===== src/rtl/ps2_pkg.sv =====
// rtl/ps2_pkg.sv - shared constants and types for the PS/2 key tracker
package ps2_pkg;

  localparam logic [7:0] PS2_BREAK      = 8'hF0;
  localparam logic [7:0] PS2_EXT        = 8'hE0;
  localparam int         PS2_FRAME_BITS = 11;
  localparam logic [3:0] PS2_LAST_BIT   = 4'(PS2_FRAME_BITS - 1);

  typedef enum logic {
    IDLE  = 1'b0,
    BREAK = 1'b1
  } ps2_state_e;

  // bits holds start, data[7:0], parity (LSB first); stop is checked separately
  function automatic logic ps2_frame_ok(input logic [9:0] bits, input logic stop);
    return (bits[0] == 1'b0) && stop && (^bits[9:1]);
  endfunction

endpackage


===== src/rtl/ps2_fifo.sv =====
// rtl/ps2_fifo.sv - show-ahead byte FIFO with wrap-bit pointers
module ps2_fifo #(
  parameter int DEPTH = 8,
  parameter int WIDTH = 8
) (
  input  logic             clk,
  input  logic             clrn,
  input  logic             wr_en,
  input  logic [WIDTH-1:0] wr_data,
  input  logic             rd_en,
  output logic [WIDTH-1:0] rd_data,
  output logic             empty,
  output logic             full
);

  localparam int AW = $clog2(DEPTH);

  logic [WIDTH-1:0] mem_q [DEPTH];
  logic [AW:0]      wptr_q, wptr_d;
  logic [AW:0]      rptr_q, rptr_d;
  logic             do_wr, do_rd;

  assign empty   = (wptr_q == rptr_q);
  assign full    = (wptr_q[AW] != rptr_q[AW]) && (wptr_q[AW-1:0] == rptr_q[AW-1:0]);
  assign rd_data = mem_q[rptr_q[AW-1:0]];

  // full is taken before any pop in the same cycle, so a pop never makes room for a write
  assign do_wr = wr_en && !full;
  assign do_rd = rd_en && !empty;

  always_comb begin
    wptr_d = wptr_q;
    rptr_d = rptr_q;
    if (do_wr) wptr_d = wptr_q + {{AW{1'b0}}, 1'b1};
    if (do_rd) rptr_d = rptr_q + {{AW{1'b0}}, 1'b1};
  end

  always_ff @(posedge clk or negedge clrn) begin
    if (!clrn) begin
      wptr_q <= '0;
      rptr_q <= '0;
    end else begin
      wptr_q <= wptr_d;
      rptr_q <= rptr_d;
    end
  end

  always_ff @(posedge clk) begin
    if (do_wr) mem_q[wptr_q[AW-1:0]] <= wr_data;
  end

endmodule


===== src/rtl/ps2_key_tracker.sv =====
// rtl/ps2_key_tracker.sv - PS/2 receiver, byte buffer and make/break key tracker
module ps2_key_tracker
  import ps2_pkg::*;
#(
  parameter int FIFO_DEPTH = 8,
  parameter int TIMEOUT    = 5000
) (
  input  logic       clk,
  input  logic       clrn,
  input  logic       ps2_clk,
  input  logic       ps2_data,
  input  logic       pause,
  output logic [7:0] key_code,
  output logic [7:0] key_count,
  output logic       key_valid,
  output logic       frame_err,
  output logic       overflow
);

  localparam int TW = $clog2(TIMEOUT + 1);

  logic          clk_s1_q, clk_s2_q, clk_s3_q;
  logic          dat_s1_q, dat_s2_q;
  logic          fall;
  logic [3:0]    bit_cnt_q, bit_cnt_d;
  logic [9:0]    shift_q, shift_d;
  logic [TW-1:0] to_cnt_q, to_cnt_d;
  logic          last_edge, frame_pass;
  logic          frame_err_q, frame_err_d;
  logic          overflow_q, overflow_d;
  logic          wr_en, rd_en, empty, full;
  logic [7:0]    rd_data;

  ps2_state_e    state_q, state_d;
  logic [7:0]    key_code_q, key_code_d;
  logic [7:0]    key_count_q, key_count_d;
  logic          key_valid_q, key_valid_d;

  always_ff @(posedge clk or negedge clrn) begin
    if (!clrn) begin
      clk_s1_q <= 1'b1;
      clk_s2_q <= 1'b1;
      clk_s3_q <= 1'b1;
      dat_s1_q <= 1'b1;
      dat_s2_q <= 1'b1;
    end else begin
      clk_s1_q <= ps2_clk;
      clk_s2_q <= clk_s1_q;
      clk_s3_q <= clk_s2_q;
      dat_s1_q <= ps2_data;
      dat_s2_q <= dat_s1_q;
    end
  end

  assign fall       = clk_s3_q && !clk_s2_q;
  assign last_edge  = fall && (bit_cnt_q == PS2_LAST_BIT);
  assign frame_pass = ps2_frame_ok(shift_q, dat_s2_q);
  assign wr_en      = last_edge && frame_pass;

  // Bits shift in from the top so that after ten edges shift_q[0] holds the start bit
  always_comb begin
    bit_cnt_d   = bit_cnt_q;
    shift_d     = shift_q;
    to_cnt_d    = to_cnt_q;
    frame_err_d = last_edge && !frame_pass;
    overflow_d  = overflow_q || (wr_en && full);
    if (fall) begin
      to_cnt_d = '0;
      if (bit_cnt_q == PS2_LAST_BIT) begin
        bit_cnt_d = '0;
      end else begin
        shift_d   = {dat_s2_q, shift_q[9:1]};
        bit_cnt_d = bit_cnt_q + 4'd1;
      end
    end else if (bit_cnt_q != '0) begin
      if (to_cnt_q == TW'(TIMEOUT - 1)) begin
        to_cnt_d  = '0;
        bit_cnt_d = '0;
      end else begin
        to_cnt_d = to_cnt_q + TW'(1);
      end
    end
  end

  always_ff @(posedge clk or negedge clrn) begin
    if (!clrn) begin
      bit_cnt_q   <= '0;
      shift_q     <= '0;
      to_cnt_q    <= '0;
      frame_err_q <= 1'b0;
      overflow_q  <= 1'b0;
    end else begin
      bit_cnt_q   <= bit_cnt_d;
      shift_q     <= shift_d;
      to_cnt_q    <= to_cnt_d;
      frame_err_q <= frame_err_d;
      overflow_q  <= overflow_d;
    end
  end

  ps2_fifo #(
    .DEPTH (FIFO_DEPTH),
    .WIDTH (8)
  ) u_fifo (
    .clk     (clk),
    .clrn    (clrn),
    .wr_en   (wr_en),
    .wr_data (shift_q[8:1]),
    .rd_en   (rd_en),
    .rd_data (rd_data),
    .empty   (empty),
    .full    (full)
  );

  assign rd_en = !empty && !pause;

  always_comb begin
    state_d     = state_q;
    key_code_d  = key_code_q;
    key_count_d = key_count_q;
    key_valid_d = key_valid_q;
    if (rd_en) begin
      unique case (state_q)
        IDLE: begin
          if (rd_data == PS2_BREAK) begin
            state_d = BREAK;
          end else if (rd_data == PS2_EXT) begin
            state_d = IDLE;
          end else if (!(key_valid_q && rd_data == key_code_q)) begin
            key_code_d  = rd_data;
            key_valid_d = 1'b1;
            key_count_d = key_count_q + 8'd1;
          end
        end
        BREAK: begin
          // A release blanks the digits but leaves the last code in place
          if (rd_data == key_code_q) key_valid_d = 1'b0;
          state_d = IDLE;
        end
        default: state_d = IDLE;
      endcase
    end
  end

  always_ff @(posedge clk or negedge clrn) begin
    if (!clrn) begin
      state_q     <= IDLE;
      key_code_q  <= '0;
      key_count_q <= '0;
      key_valid_q <= 1'b0;
    end else begin
      state_q     <= state_d;
      key_code_q  <= key_code_d;
      key_count_q <= key_count_d;
      key_valid_q <= key_valid_d;
    end
  end

  assign key_code  = key_code_q;
  assign key_count = key_count_q;
  assign key_valid = key_valid_q;
  assign frame_err = frame_err_q;
  assign overflow  = overflow_q;

endmodule


===== config.mk =====
export PLATFORM = ihp-sg13g2
export DESIGN_NAME = ps2_key_tracker
export DESIGN_NICKNAME = d
export VERILOG_FILES = /design/src/rtl/ps2_pkg.sv /design/src/rtl/ps2_fifo.sv /design/src/rtl/ps2_key_tracker.sv
export SDC_FILE = /design/constraint.sdc
export NUM_CORES = 1
export LEC_CHECK = 0
export ABC_AREA = 0
export ABC_CLOCK_PERIOD_IN_PS = 3930
export BUFFER_PORTS_ARGS = -buffer_cell sg13g2_buf_2
export CAP_MARGIN = 15
export CORE_ASPECT_RATIO = 1.75
export CORE_MARGIN = 24
export CORE_UTILIZATION = 55
export DETAILED_ROUTE_END_ITERATION = 10
export PLACE_DENSITY = 0.75
export REMOVE_ABC_BUFFERS = 1
export SLEW_MARGIN = 0
export SYNTH_ARGS = -nofsm -noshare
export SYNTH_HDL_FRONTEND = slang
export SYNTH_HIERARCHICAL = 1
export SYNTH_SLANG_ARGS = --single-unit

===== constraint.sdc =====
create_clock -name clk -period 3.93 [get_ports clk]
set_input_delay 0.393 -clock clk [delete_from_list [all_inputs] [get_ports clk]]
set_output_delay 0.393 -clock clk [all_outputs]
set_load 0.05 [all_outputs]

==> load_flow_metrics.sql, run 1 <==
INSERT INTO impl_metrics (metric_group, metric, value, unit) VALUES
('clock_tree', 'ctsResizeCount', '0', ''),
('logic_synthesis', 'synth-seq-area-share', '0.5757', ''),
('logic_synthesis', 'synthCells', '439', ''),
('placed_design', 'place_congestion', '0.5145', ''),
('pwr', 'static-leakage-power', '467.1', 'nW'),
('pwr', 'net-switching-power', '0.8707', 'mW'),
('cells_and_area', 'syn_to_final_growth', '20.43', '%'),
('timing', 'max_clock_freq', '382.0', 'MHz'),
('clock_tree', 'clkSlewWorstSetupHoldPaths', '0.02', 'ns'),
('cells_and_area', 'final_nets', '591', ''),
('timing', 'final_min_period_over_clock_period', '0.6661', ''),
('run_status', 'status', 'finished, violations left', ''),
('logic_synthesis', 'avgSynthCellArea', '24.04', 'um2'),
('timing', 'final-hold-violation-count', '0', ''),
('clock_tree', 'cts-root-to-sink-buffers', '3', ''),
('timing', 'hold_ws', '0.1339', 'ns'),
('timing', 'maxSlewHeadroom', '0.6383', ''),
('grt', 'first_global_vias', '3943', ''),
('drt', 'drc_errors', '0', ''),
('timing', 'setup_violations', '0', ''),
('clock_tree', 'cts_tree', 'done', ''),
('logic_synthesis', 'synth_largest_type_area_fraction', '0.5757', ''),
('logic_synthesis', 'ys_warn_count', '4', ''),
('setup_path', 'reg2reg_to', 'key_code[0]', ''),
('setup_path', 'crit-reg2reg-launch', 'u_fifo/rptr_q[0]', ''),
('drt', 'metal2_length', '10410', 'um'),
('logic_synthesis', 'synth_top_flop_cell', 'sg13g2_dfrbpq_1', ''),
('pwr', 'worst_ir_drop_vdd', '2615', 'uV'),
('setup_path', 'worst-r2r-cell-count', '9', ''),
('logic_synthesis', 'yosys.area.top_type', 'sg13g2_dfrbpq_1', ''),
('die', 'area_of_the_die', '35310', 'um2'),
('clock_tree', 'cts-hold-fix-buffers', '0', ''),
('timing', 'grt_setup_unrepaired', 'false', ''),
('drt', 'metal3RoutedLength', '6315', 'um'),
('job', 'max_cap_viol_count', '0', ''),
('timing', 'slew_viol_final', '0', ''),
('clock_tree', 'ctsRootBufferMaster', 'sg13g2_buf_8', ''),
('drt', 'drt-wirelength-per-cell', '29.77', 'um'),
('grt', 'grt-ovfl-total', '0', ''),
('pwr', 'power_switching_share', '0.2010', ''),
('grt', 'maximum_number_of_pins_on_one_net_before_global_route_repair', '17', ''),
('hold_path', 'holdPathEnd', 'clk_s1_q', ''),
('timing', 'finalWorstPathRequiredPeriod', '2.618', 'ns'),
('setup_path', 'worstPathRequired', '4.17', 'ns'),
('logic_synthesis', 'synth_comb_area_leader', 'multiplexers', ''),
('setup_path', 'startpoint', 'u_fifo/rptr_q[0]', ''),
('drt', 'postRouteAntennaNets', '0', ''),
('run_status', 'violations', 'max-fanout violations', ''),
('placed_design', 'place.detailed.hpwl', '12290', 'um'),
('logic_synthesis', 'synth.area.top_cells', 'sg13g2_dfrbpq_1, sg13g2_mux2_1, sg13g2_mux4_1', ''),
('clock_tree', 'htree_levels', '5', ''),
('drt', 'drt_pass1_iterations', '6', ''),
('drt', 'finalWirelength', '17510', 'um'),
('hold_path', 'min_path_cells', '2', ''),
('logic_synthesis', 'synth_cell_type_count', '36', ''),
('setup_path', 'worst_setup_path_start_kind', 'flip-flop', ''),
('die', 'floorplan.tapcells', '0', ''),
('logic_synthesis', 'mappedNetlistArea', '10550', 'um2'),
('timing', 'fanout_violations', '1', ''),
('clock_tree', 'number_of_cts_inserted_buffers', '49', ''),
('timing', 'finalClockSkew', '0.005275', 'ns'),
('logic_synthesis', 'synthMostInstantiatedCell', 'sg13g2_dfrbpq_1', ''),
('pwr', 'p_per_area', '340.9', 'nW/um2'),
('grt', 'grt_usage', '0.07023', ''),
('logic_synthesis', 'synth_compound_gate_area_share', '0.01478', ''),
('drt', 'dr.first_iter.drc_count', '196', ''),
('logic_synthesis', 'multiplexer_share_of_the_synthesized_area', '0.2125', ''),
('drt', 'maxUsedRoutingLayer', 'Metal5', ''),
('setup_path', 'r2r_slack', '1.31', 'ns'),
('logic_synthesis', 'synth_seq_cells', '124', ''),
('pwr', 'finalPower', '4.332', 'mW');
stage by stage:
stage	setup slack, ns	instance area, um2	cells
6_report	1.312	12710	588
3_3_place_gp	1.393	11180	535
4_1_cts	1.313	12710	588
3_5_place_dp	1.367	11180	535
5_1_grt	1.137	12710	588
2_1_floorplan	1.714	10760	482
routing by layer:
layer | track usage | vias to the layer above
Metal1 | - | 1912
Metal2 | 0.2041 | 1740
Metal3 | 0.08912 | 106
Metal4 | 0.001269 | 2
Metal5 | 0 | -
power groups by stage:
stage	clock (mW)	combinational (mW)	sequential [mW]
6_report	1.68	0.675	1.98
5_1_grt	1.75	0.723	1.99
4_1_cts	1.69	0.672	1.98
3_3_place_gp	0	0.654	1.98
2_1_floorplan	0	0.448	2.05
3_5_place_dp	0	0.668	1.99
kinds of logic after synthesis:
family / count (synthesis)
compound gates: 17
xor+xnor: 45
buf+inv: 32
flops: 124
mux: 106
other cells: 1
simple gates: 114
state kept, by name, summed over array words and instances, names as in the netlist, 4 cells and up:
signal / count
u_fifo/mem_q: 64
to_cnt_q: 13
shift_q: 10
key_code: 8
key_count: 8
bit_cnt_q: 4
u_fifo/rptr_q: 4
u_fifo/wptr_q: 4
how the worst max path moves through the flow:
stage / endpoint / slack [ns] / depth (start not counted)
after global placement: key_code[7] / 1.39 / 9
after floorplan: key_code[0] / 1.71 / 7
after global routing: key_code[0] / 1.14 / 9
after CTS: key_code[0] / 1.31 / 9
final: key_code[0] / 1.31 / 9
after detailed placement: key_code[4] / 1.37 / 9
cell type report:
cell class              instances  area, um2
inverters                      12      78.02
fillers                       796       5882
flip-flops and latches        124       6075
multi-input cells             282       4139
repair buffers                 53      426.4
clock inverters                 4      21.77
clock buffers                  49       1504
tie cells                      64      464.5
cell usage in the layout, fill, tap and decap left out, types with 6 or more instances in the layout:
cell,Yosys,routed
sg13g2_buf_16,1,16
sg13g2_nor2_1,18,18
sg13g2_xnor2_1,24,24
sg13g2_mux2_1,90,90
sg13g2_nand4_1,12,12
sg13g2_nand2b_1,11,11
sg13g2_buf_2,5,23
sg13g2_a21oi_1,6,6
sg13g2_buf_8,2,33
sg13g2_tiehi,1,64
sg13g2_dfrbpq_1,124,124
sg13g2_o21ai_1,10,10
sg13g2_inv_1,11,15
sg13g2_nand3_1,21,21
sg13g2_nand2_1,17,17
sg13g2_xor2_1,21,21
sg13g2_buf_1,8,30
sg13g2_mux4_1,16,16
critical path, cell delays in order, from the launching register on:
cell             delay, ns
sg13g2_dfrbpq_1       0.25
sg13g2_buf_1          0.39
sg13g2_mux4_1         0.34
sg13g2_mux2_1         0.18
sg13g2_xor2_1         0.14
sg13g2_nor4_1         0.29
sg13g2_nand3_1        0.37
sg13g2_nand2_2        0.09
sg13g2_buf_1          0.23
sg13g2_mux2_1         0.22
Power figures use the tool's default switching activity.
==> run 2, diff against run 1 <==
--- a/config.mk
+++ b/config.mk
@@ -6,7 +6,7 @@
 export NUM_CORES = 1
 export LEC_CHECK = 0
 export ABC_AREA = 0
-export ABC_CLOCK_PERIOD_IN_PS = 3930
+export ABC_CLOCK_PERIOD_IN_PS = 2660
 export BUFFER_PORTS_ARGS = -buffer_cell sg13g2_buf_2
 export CAP_MARGIN = 15
 export CORE_ASPECT_RATIO = 1.75
==> constraint.sdc (replaced) <==
create_clock -name clk -period 2.66 [get_ports clk]
set_input_delay 0.266 -clock clk [delete_from_list [all_inputs] [get_ports clk]]
set_output_delay 0.266 -clock clk [all_outputs]
set_load 0.05 [all_outputs]
==> run 2 against run 1 <==
The run still ends with max-fanout violations unresolved. Cell count increased by 1.5%. Clock power increased by 48%. Largest cell class unchanged. Die area unchanged. Flip-flop and latch count unchanged.
==> load_flow_metrics.sql, run 2 (synthesis results as in run 1) <==
INSERT INTO impl_metrics (metric_group, metric, value, unit) VALUES
('cells_and_area', 'largest_reg_flops', '64', ''),
('grt', 'first_global_vias', '3967', ''),
('drt', 'finalWirelength', '17480', 'um'),
('setup_path', 'crit_path_category', 'flip-flop to flip-flop', ''),
('clock_tree', 'clkSlewWorstSetupHoldPaths', '0.02', 'ns'),
('drt', 'postRouteAntennaNets', '0', ''),
('die', 'dieWidth', '152.7', 'um'),
('cells_and_area', 'layout.area.seq', '6075', 'um2'),
('die', 'area_of_the_die', '35310', 'um2'),
('clock_tree', 'cts_tree', 'done', ''),
('die', 'rows', '47', ''),
('setup_path', 'worst_setup_path_start_kind', 'flip-flop', ''),
('grt', 'grt_usage', '0.06959', ''),
('timing', 'final_min_period_over_clock_period', '0.8436', ''),
('timing', 'hold_ws', '0.1355', 'ns'),
('grt', 'grt_antenna_before_repair', '0', ''),
('timing', 'slew_viol_final', '0', ''),
('clock_tree', 'cts-root-to-sink-buffers', '3', ''),
('clock_tree', 'cts_num_sinks', '124', ''),
('job', 'max_cap_viol_count', '0', ''),
('clock_tree', 'ctsRootBufferMaster', 'sg13g2_buf_8', ''),
('setup_path', 'cpMostUsedCell', 'sg13g2_mux2_1', ''),
('drt', 'metal3RoutedLength', '6548', 'um'),
('cells_and_area', 'num_antenna_cells', '0', ''),
('cells_and_area', 'mostFrequentLayoutCells', 'sg13g2_dfrbpq_1, sg13g2_mux2_1, sg13g2_tiehi', ''),
('cells_and_area', 'final_core_occ', '0.6897', ''),
('timing', 'setup_violations', '0', ''),
('timing', 'finalWorstPathRequiredPeriod', '2.244', 'ns'),
('placed_design', 'place_congestion', '0.5160', ''),
('timing', 'maxSlewHeadroom', '0.8101', ''),
('pwr', 'p_per_area', '499.1', 'nW/um2'),
('setup_path', 'worst_path_fanout_max', '8', ''),
('setup_path', 'crit_end', 'u_fifo/mem_q[7][3]', ''),
('pwr', 'static-leakage-power', '467.0', 'nW'),
('cells_and_area', 'syn_to_final_growth', '21.51', '%'),
('setup_path', 'worstPathRequired', '2.90', 'ns'),
('drt', 'vias_per_cell', '6.313', ''),
('drt', 'drt_pass1_iterations', '4', ''),
('setup_path', 'startpoint', 'shift_q[6]', ''),
('die', 'floorplan.initialDensity', '0.5676', ''),
('timing', 'finalClockSkew', '0.01526', 'ns'),
('timing', 'fanout_violations', '1', ''),
('setup_path', 'critPathMaxStageDelay', '0.37', 'ns'),
('placed_design', 'dp_cells', '542', ''),
('timing', 'totalNegativeSetupSlack', '0', 'ns'),
('cells_and_area', 'fill_cell_total_of_the_finished_layout', '774', ''),
('drt', 'drt-wirelength-per-cell', '29.28', 'um'),
('timing', 'final-hold-violation-count', '0', ''),
('drt', 'dr.first_iter.drc_count', '244', ''),
('drt', 'vias', '3769', ''),
('grt', 'grt-ovfl-total', '0', ''),
('setup_path', 'r2r_slack', '0.42', 'ns'),
('placed_design', 'place.detailed.hpwl', '12730', 'um'),
('setup_path', 'reg2reg_to', 'u_fifo/mem_q[7][3]', ''),
('cells_and_area', 'multiInputGateArea', '4139', 'um2'),
('die', 'floorplan.tapcells', '0', ''),
('setup_path', 'cp-end-kind', 'flip-flop', ''),
('run_status', 'violations', 'max-fanout violations', ''),
('cells_and_area', 'layout-drive-gt1-share', '0.1424', ''),
('setup_path', 'crit-reg2reg-launch', 'shift_q[6]', ''),
('cells_and_area', 'layout.cells.most_common', 'sg13g2_dfrbpq_1', ''),
('setup_path', 'crit_path_cell_trace', 'xor2_1 > xnor2_1 > or3_1 > mux2_1 > nor2_1 > nand3_1 > nor3_1 > buf_1 > mux2_1', ''),
('clock_tree', 'worstSkewPairLatency', '0.37', 'ns'),
('setup_path', 'critical_path.slowest_cell', 'sg13g2_nor3_1', ''),
('drt', 'drc_errors', '0', ''),
('timing', 'post-route-worst-setup-slack', '0.4160', 'ns'),
('die', 'design.portCount', '24', ''),
('clock_tree', 'number_of_cts_inserted_buffers', '49', ''),
('drt', 'metal4_length', '585', 'um'),
('hold_path', 'timing.hold.worst.class', 'primary input to async pin', ''),
('placed_design', 'port_buffers', '23', ''),
('drt', 'metal2_length', '10340', 'um'),
('timing', 'worst-slew-pin-transition', '0.4761', 'ns'),
('run_status', 'status', 'finished, violations left', ''),
('placed_design', 'detailedPlace.worstSlack', '0.4571', 'ns'),
('grt', 'grt_pass1_wl', '27600', 'um'),
('timing', 'grt_setup_unrepaired', 'false', ''),
('die', 'chipHeight', '231.2', 'um'),
('setup_path', 'worst-r2r-cell-count', '9', ''),
('clock_tree', 'post-cts-setup-buffer-count', '0', ''),
('cells_and_area', 'final_nets', '600', ''),
('timing', 'max_clock_freq', '445.6', 'MHz'),
('die', 'fp.coreArea', '18590', 'um2'),
('setup_path', 'worst_ep_arrival_time', '2.48', 'ns'),
('grt', 'maximum_number_of_pins_on_one_net_before_global_route_repair', '17', ''),
('clock_tree', 'htree_levels', '5', ''),
('pwr', 'worst_ir_drop_vdd', '5997', 'uV'),
('cells_and_area', 'layoutNonFillerInstCount', '597', '');
-- run 2: timing repair --
action                    CTS  global route
hold endpoints to repair    1             1
resized for setup           0             0
hold buffers                1             1
-- run 2: routing by layer --
| metal | up-vias | share of wire | global-route usage |
|---|---|---|---|
| Metal3 | 84 | 0.37 | 0.09255 |
| Metal5 | - | 0.00011 | 0 |
| Metal4 | 2 | 0.033 | 0 |
| Metal2 | 1744 | 0.59 | 0.1980 |
| Metal1 | 1939 | - | - |
-- run 2: cell type report --
type,count,share of cell area
flip-flops and latches,124,0.4737
inverters,12,0.006085
clock buffers,49,0.1173
repair buffers,62,0.04217
tie cells,64,0.03622
clock inverters,4,0.001698
multi-input cells,282,0.3228
-- run 2: critical path, delay by kind of cell, from the launching register on --
family                    cells  cell delay, ns
and+or+nand+nor               4            0.92
muxes                         2            0.35
buffers and inverters         1            0.30
DFF                           1            0.29
xor gates and xnor gates      2            0.26
-- run 2: where the power goes --
part / switching, mW / internal [mW] / total, mW
Combinational: 0.427 / 0.555 / 0.982
Sequential: 0.155 / 2.79 / 2.94
Clock: 0.693 / 1.78 / 2.48
-- run 2: worst min-delay path by stage --
stage | startpoint | end | slack [ns]
3_5_place_dp | clk_s1_q | clk_s2_q | 0.19
4_1_cts | ps2_clk | clk_s1_q | 0.002
2_1_floorplan | clk_s1_q | clk_s2_q | 0.18
6_report | clrn | clk_s2_q | 0.14
5_1_grt | clrn | clk_s2_q | 0.12
3_3_place_gp | clk_s1_q | clk_s2_q | 0.18
-- run 2: stage by stage --
stage | instance area (um2) | power (mW)
floorplan | 10760 | 3.686
global placement | 11260 | 3.900
detailed placement | 11260 | 3.933
CTS | 12810 | 6.421
global route | 12820 | 6.619
finish | 12820 | 6.399
==> run 3, diff against run 2 <==
--- a/config.mk
+++ b/config.mk
@@ -6,7 +6,7 @@
 export NUM_CORES = 1
 export LEC_CHECK = 0
 export ABC_AREA = 0
-export ABC_CLOCK_PERIOD_IN_PS = 2660
+export ABC_CLOCK_PERIOD_IN_PS = 2300
 export BUFFER_PORTS_ARGS = -buffer_cell sg13g2_buf_2
 export CAP_MARGIN = 15
 export CORE_ASPECT_RATIO = 1.75
==> constraint.sdc (replaced) <==
create_clock -name clk -period 2.3 [get_ports clk]
set_input_delay 0.23 -clock clk [delete_from_list [all_inputs] [get_ports clk]]
set_output_delay 0.23 -clock clk [all_outputs]
set_load 0.05 [all_outputs]
==> run 3 against run 2 <==
The run still ends with max-fanout violations unresolved. Largest power group unchanged. Largest cell class unchanged. Worst hold slack better by 0.055 ns. Combinational power grew 17%. Sequential power up 15%. Critical endpoint is now key_code[0]. Sequential share of layout area is 0.073 points lower. Routed wire length decreased by 1.5%. Final area is 0.16% higher. Critical path depth unchanged. Global-route usage shrank 0.092 points. Maximum frequency up 9.2%. First-iteration DRC count is 6.1% lower.
==> load_flow_metrics.sql, run 3 (synthesis results as in run 1) <==
INSERT INTO impl_metrics (metric_group, metric, value, unit) VALUES
('placed_design', 'place.detailed.hpwl', '12510', 'um'),
('cells_and_area', 'largest_reg_flops', '64', ''),
('cells_and_area', 'num_antenna_cells', '0', ''),
('placed_design', 'dpl_cell_area', '11280', 'um2'),
('drt', 'finalWirelength', '17220', 'um'),
('die', 'floorplan.initialDensity', '0.5676', ''),
('placed_design', 'place_congestion', '0.5142', ''),
('cells_and_area', 'fill_cell_total_of_the_finished_layout', '782', ''),
('timing', 'maxSlewHeadroom', '0.8744', ''),
('clock_tree', 'htree_levels', '5', ''),
('clock_tree', 'cts-root-to-sink-buffers', '3', ''),
('setup_path', 'worst_setup_path_start_kind', 'flip-flop', ''),
('drt', 'metal2_length', '9863', 'um'),
('job', 'max_cap_viol_count', '0', ''),
('clock_tree', 'ctsRootBufferMaster', 'sg13g2_buf_8', ''),
('clock_tree', 'post-cts-setup-buffer-count', '0', ''),
('clock_tree', 'cts_tree', 'done', ''),
('timing', 'worst-slew-pin-transition', '0.3148', 'ns'),
('die', 'fp.coreArea', '18590', 'um2'),
('grt', 'grt_pass1_wl', '27290', 'um'),
('setup_path', 'cp-end-kind', 'flip-flop', ''),
('grt', 'first_global_vias', '3920', ''),
('clock_tree', 'worstSkewPairLatency', '0.36', 'ns'),
('clock_tree', 'clkSlewWorstSetupHoldPaths', '0.02', 'ns'),
('grt', 'grt_antenna_before_repair', '0', ''),
('setup_path', 'worstPathRequired', '2.54', 'ns'),
('drt', 'dr.first_iter.drc_count', '229', ''),
('cells_and_area', 'final_nets', '602', ''),
('pwr', 'static-leakage-power', '464.2', 'nW'),
('cells_and_area', 'postLayoutCellArea', '12840', 'um2'),
('clock_tree', 'cts_num_sinks', '124', ''),
('timing', 'post-route-worst-setup-slack', '0.2449', 'ns'),
('setup_path', 'worst_path_fanout_max', '8', ''),
('grt', 'grt_usage', '0.06867', ''),
('run_status', 'status', 'finished, violations left', ''),
('pwr', 'worst_ir_drop_vdd', '4450', 'uV'),
('run_status', 'violations', 'max-fanout violations', ''),
('timing', 'slew_viol_final', '0', ''),
('timing', 'setup_violations', '0', ''),
('die', 'floorplan.tapcells', '0', ''),
('grt', 'grt-ovfl-total', '0', ''),
('placed_design', 'port_buffers', '23', ''),
('drt', 'vias_per_cell', '6.267', ''),
('timing', 'max_clock_freq', '486.6', 'MHz'),
('die', 'rows', '47', ''),
('drt', 'drt_pass1_iterations', '4', ''),
('hold_path', 'timing.hold.worst.class', 'flip-flop to flip-flop', ''),
('timing', 'fanout_violations', '1', ''),
('setup_path', 'crit_path_category', 'flip-flop to flip-flop', ''),
('grt', 'maximum_number_of_pins_on_one_net_before_global_route_repair', '17', ''),
('cells_and_area', 'layout-drive-gt1-share', '0.1419', ''),
('clock_tree', 'number_of_cts_inserted_buffers', '49', ''),
('timing', 'finalClockSkew', '0.004806', 'ns'),
('timing', 'final_min_period_over_clock_period', '0.8935', ''),
('timing', 'totalNegativeSetupSlack', '0', 'ns'),
('timing', 'final-hold-violation-count', '0', ''),
('setup_path', 'worst_ep_arrival_time', '2.29', 'ns'),
('die', 'dieWidth', '152.7', 'um'),
('die', 'design.portCount', '24', ''),
('drt', 'vias', '3754', ''),
('die', 'chipHeight', '231.2', 'um'),
('cells_and_area', 'mostFrequentLayoutCells', 'sg13g2_dfrbpq_1, sg13g2_mux2_1, sg13g2_tiehi', ''),
('drt', 'drt-wirelength-per-cell', '28.74', 'um'),
('cells_and_area', 'multiInputGateArea', '4139', 'um2'),
('cells_and_area', 'layout.cells.most_common', 'sg13g2_dfrbpq_1', ''),
('drt', 'drc_errors', '0', ''),
('drt', 'metal3RoutedLength', '6524', 'um'),
('timing', 'finalWorstPathRequiredPeriod', '2.055', 'ns'),
('die', 'area_of_the_die', '35310', 'um2'),
('drt', 'metal4_length', '828', 'um'),
('cells_and_area', 'syn_to_final_growth', '21.70', '%'),
('placed_design', 'detailedPlace.worstSlack', '0.2847', 'ns'),
('drt', 'postRouteAntennaNets', '0', ''),
('timing', 'grt_setup_unrepaired', 'false', ''),
('pwr', 'p_per_area', '575.7', 'nW/um2'),
('cells_and_area', 'layout.area.seq', '6075', 'um2');
[run 3: cell types whose count changed in the layout (fill, tap and decap cells not counted)]
| cell | previous run | this run |
|---|---|---|
| sg13g2_buf_1 | 31 | 33 |
| sg13g2_buf_2 | 27 | 26 |
| sg13g2_buf_4 | 1 | 2 |
[run 3: metal layers]
metal | GRT usage | up-vias | share of wire
Metal5 | 0 | - | 0
Metal1 | - | 1943 | -
Metal4 | 0.004695 | 0 | 0.048
Metal2 | 0.1896 | 1730 | 0.57
Metal3 | 0.09216 | 81 | 0.38
[run 3: cell type report]
type                            instances  area share
Multi-Input combinational cell        282      0.3223
Sequential cell                       124      0.4730
Tie cell                               64     0.03617
Clock buffer                           49      0.1171
Inverter                               12    0.006075
Clock inverter                          4    0.001695
Timing Repair Buffer                   64     0.04366
[run 3: repair_timing]
item	in CTS	in global routing
endpoints found under the setup margin	0	0
hold buffers	2	0
gates resized for setup	0	0
endpoints found under the hold margin	2	0
[run 3: power breakdown]
part           switching, mW  internal [mW]
sequential             0.164           3.22
clock                  0.799           2.06
combinational          0.504          0.643
[run 3: metrics by stage]
stage	hold slack [ns]	std cells	utilization	power [mW]
global placement	0.1838	544	0.6070	4.523
finish	0.1909	599	0.6908	7.393
detailed placement	0.1855	544	0.6070	4.544
global route	0.1948	599	0.6908	7.633
floorplan	0.1836	482	-	4.263
CTS	0.1912	599	0.6908	7.411
[run 3: final timing paths]
path | startpoint | end | slack (ns) | cells after the start
worst min register to register | dat_s1_q | dat_s2_q | 0.19 | 0
min in group asynchronous | clrn | clk_s3_q | 0.25 | 2
worst max-delay path | u_fifo/rptr_q[0] | key_code[0] | 0.24 | 9
max in group asynchronous | clrn | key_code[5] | 1.73 | 3
worst max register to register | u_fifo/rptr_q[0] | key_code[0] | 0.24 | 9
worst min-delay path | dat_s1_q | dat_s2_q | 0.19 | 0
[run 3: worst max-delay path, stage by stage (launching register included)]
cell and delay, ns:
sg13g2_dfrbpq_1 0.29, sg13g2_buf_4 0.21, sg13g2_mux4_1 0.25, sg13g2_mux2_1 0.15, sg13g2_nand2b_1 0.10, sg13g2_nor4_1 0.30, sg13g2_nor3_2 0.18, sg13g2_nand2_2 0.15
sg13g2_buf_1 0.14, sg13g2_mux2_1 0.17
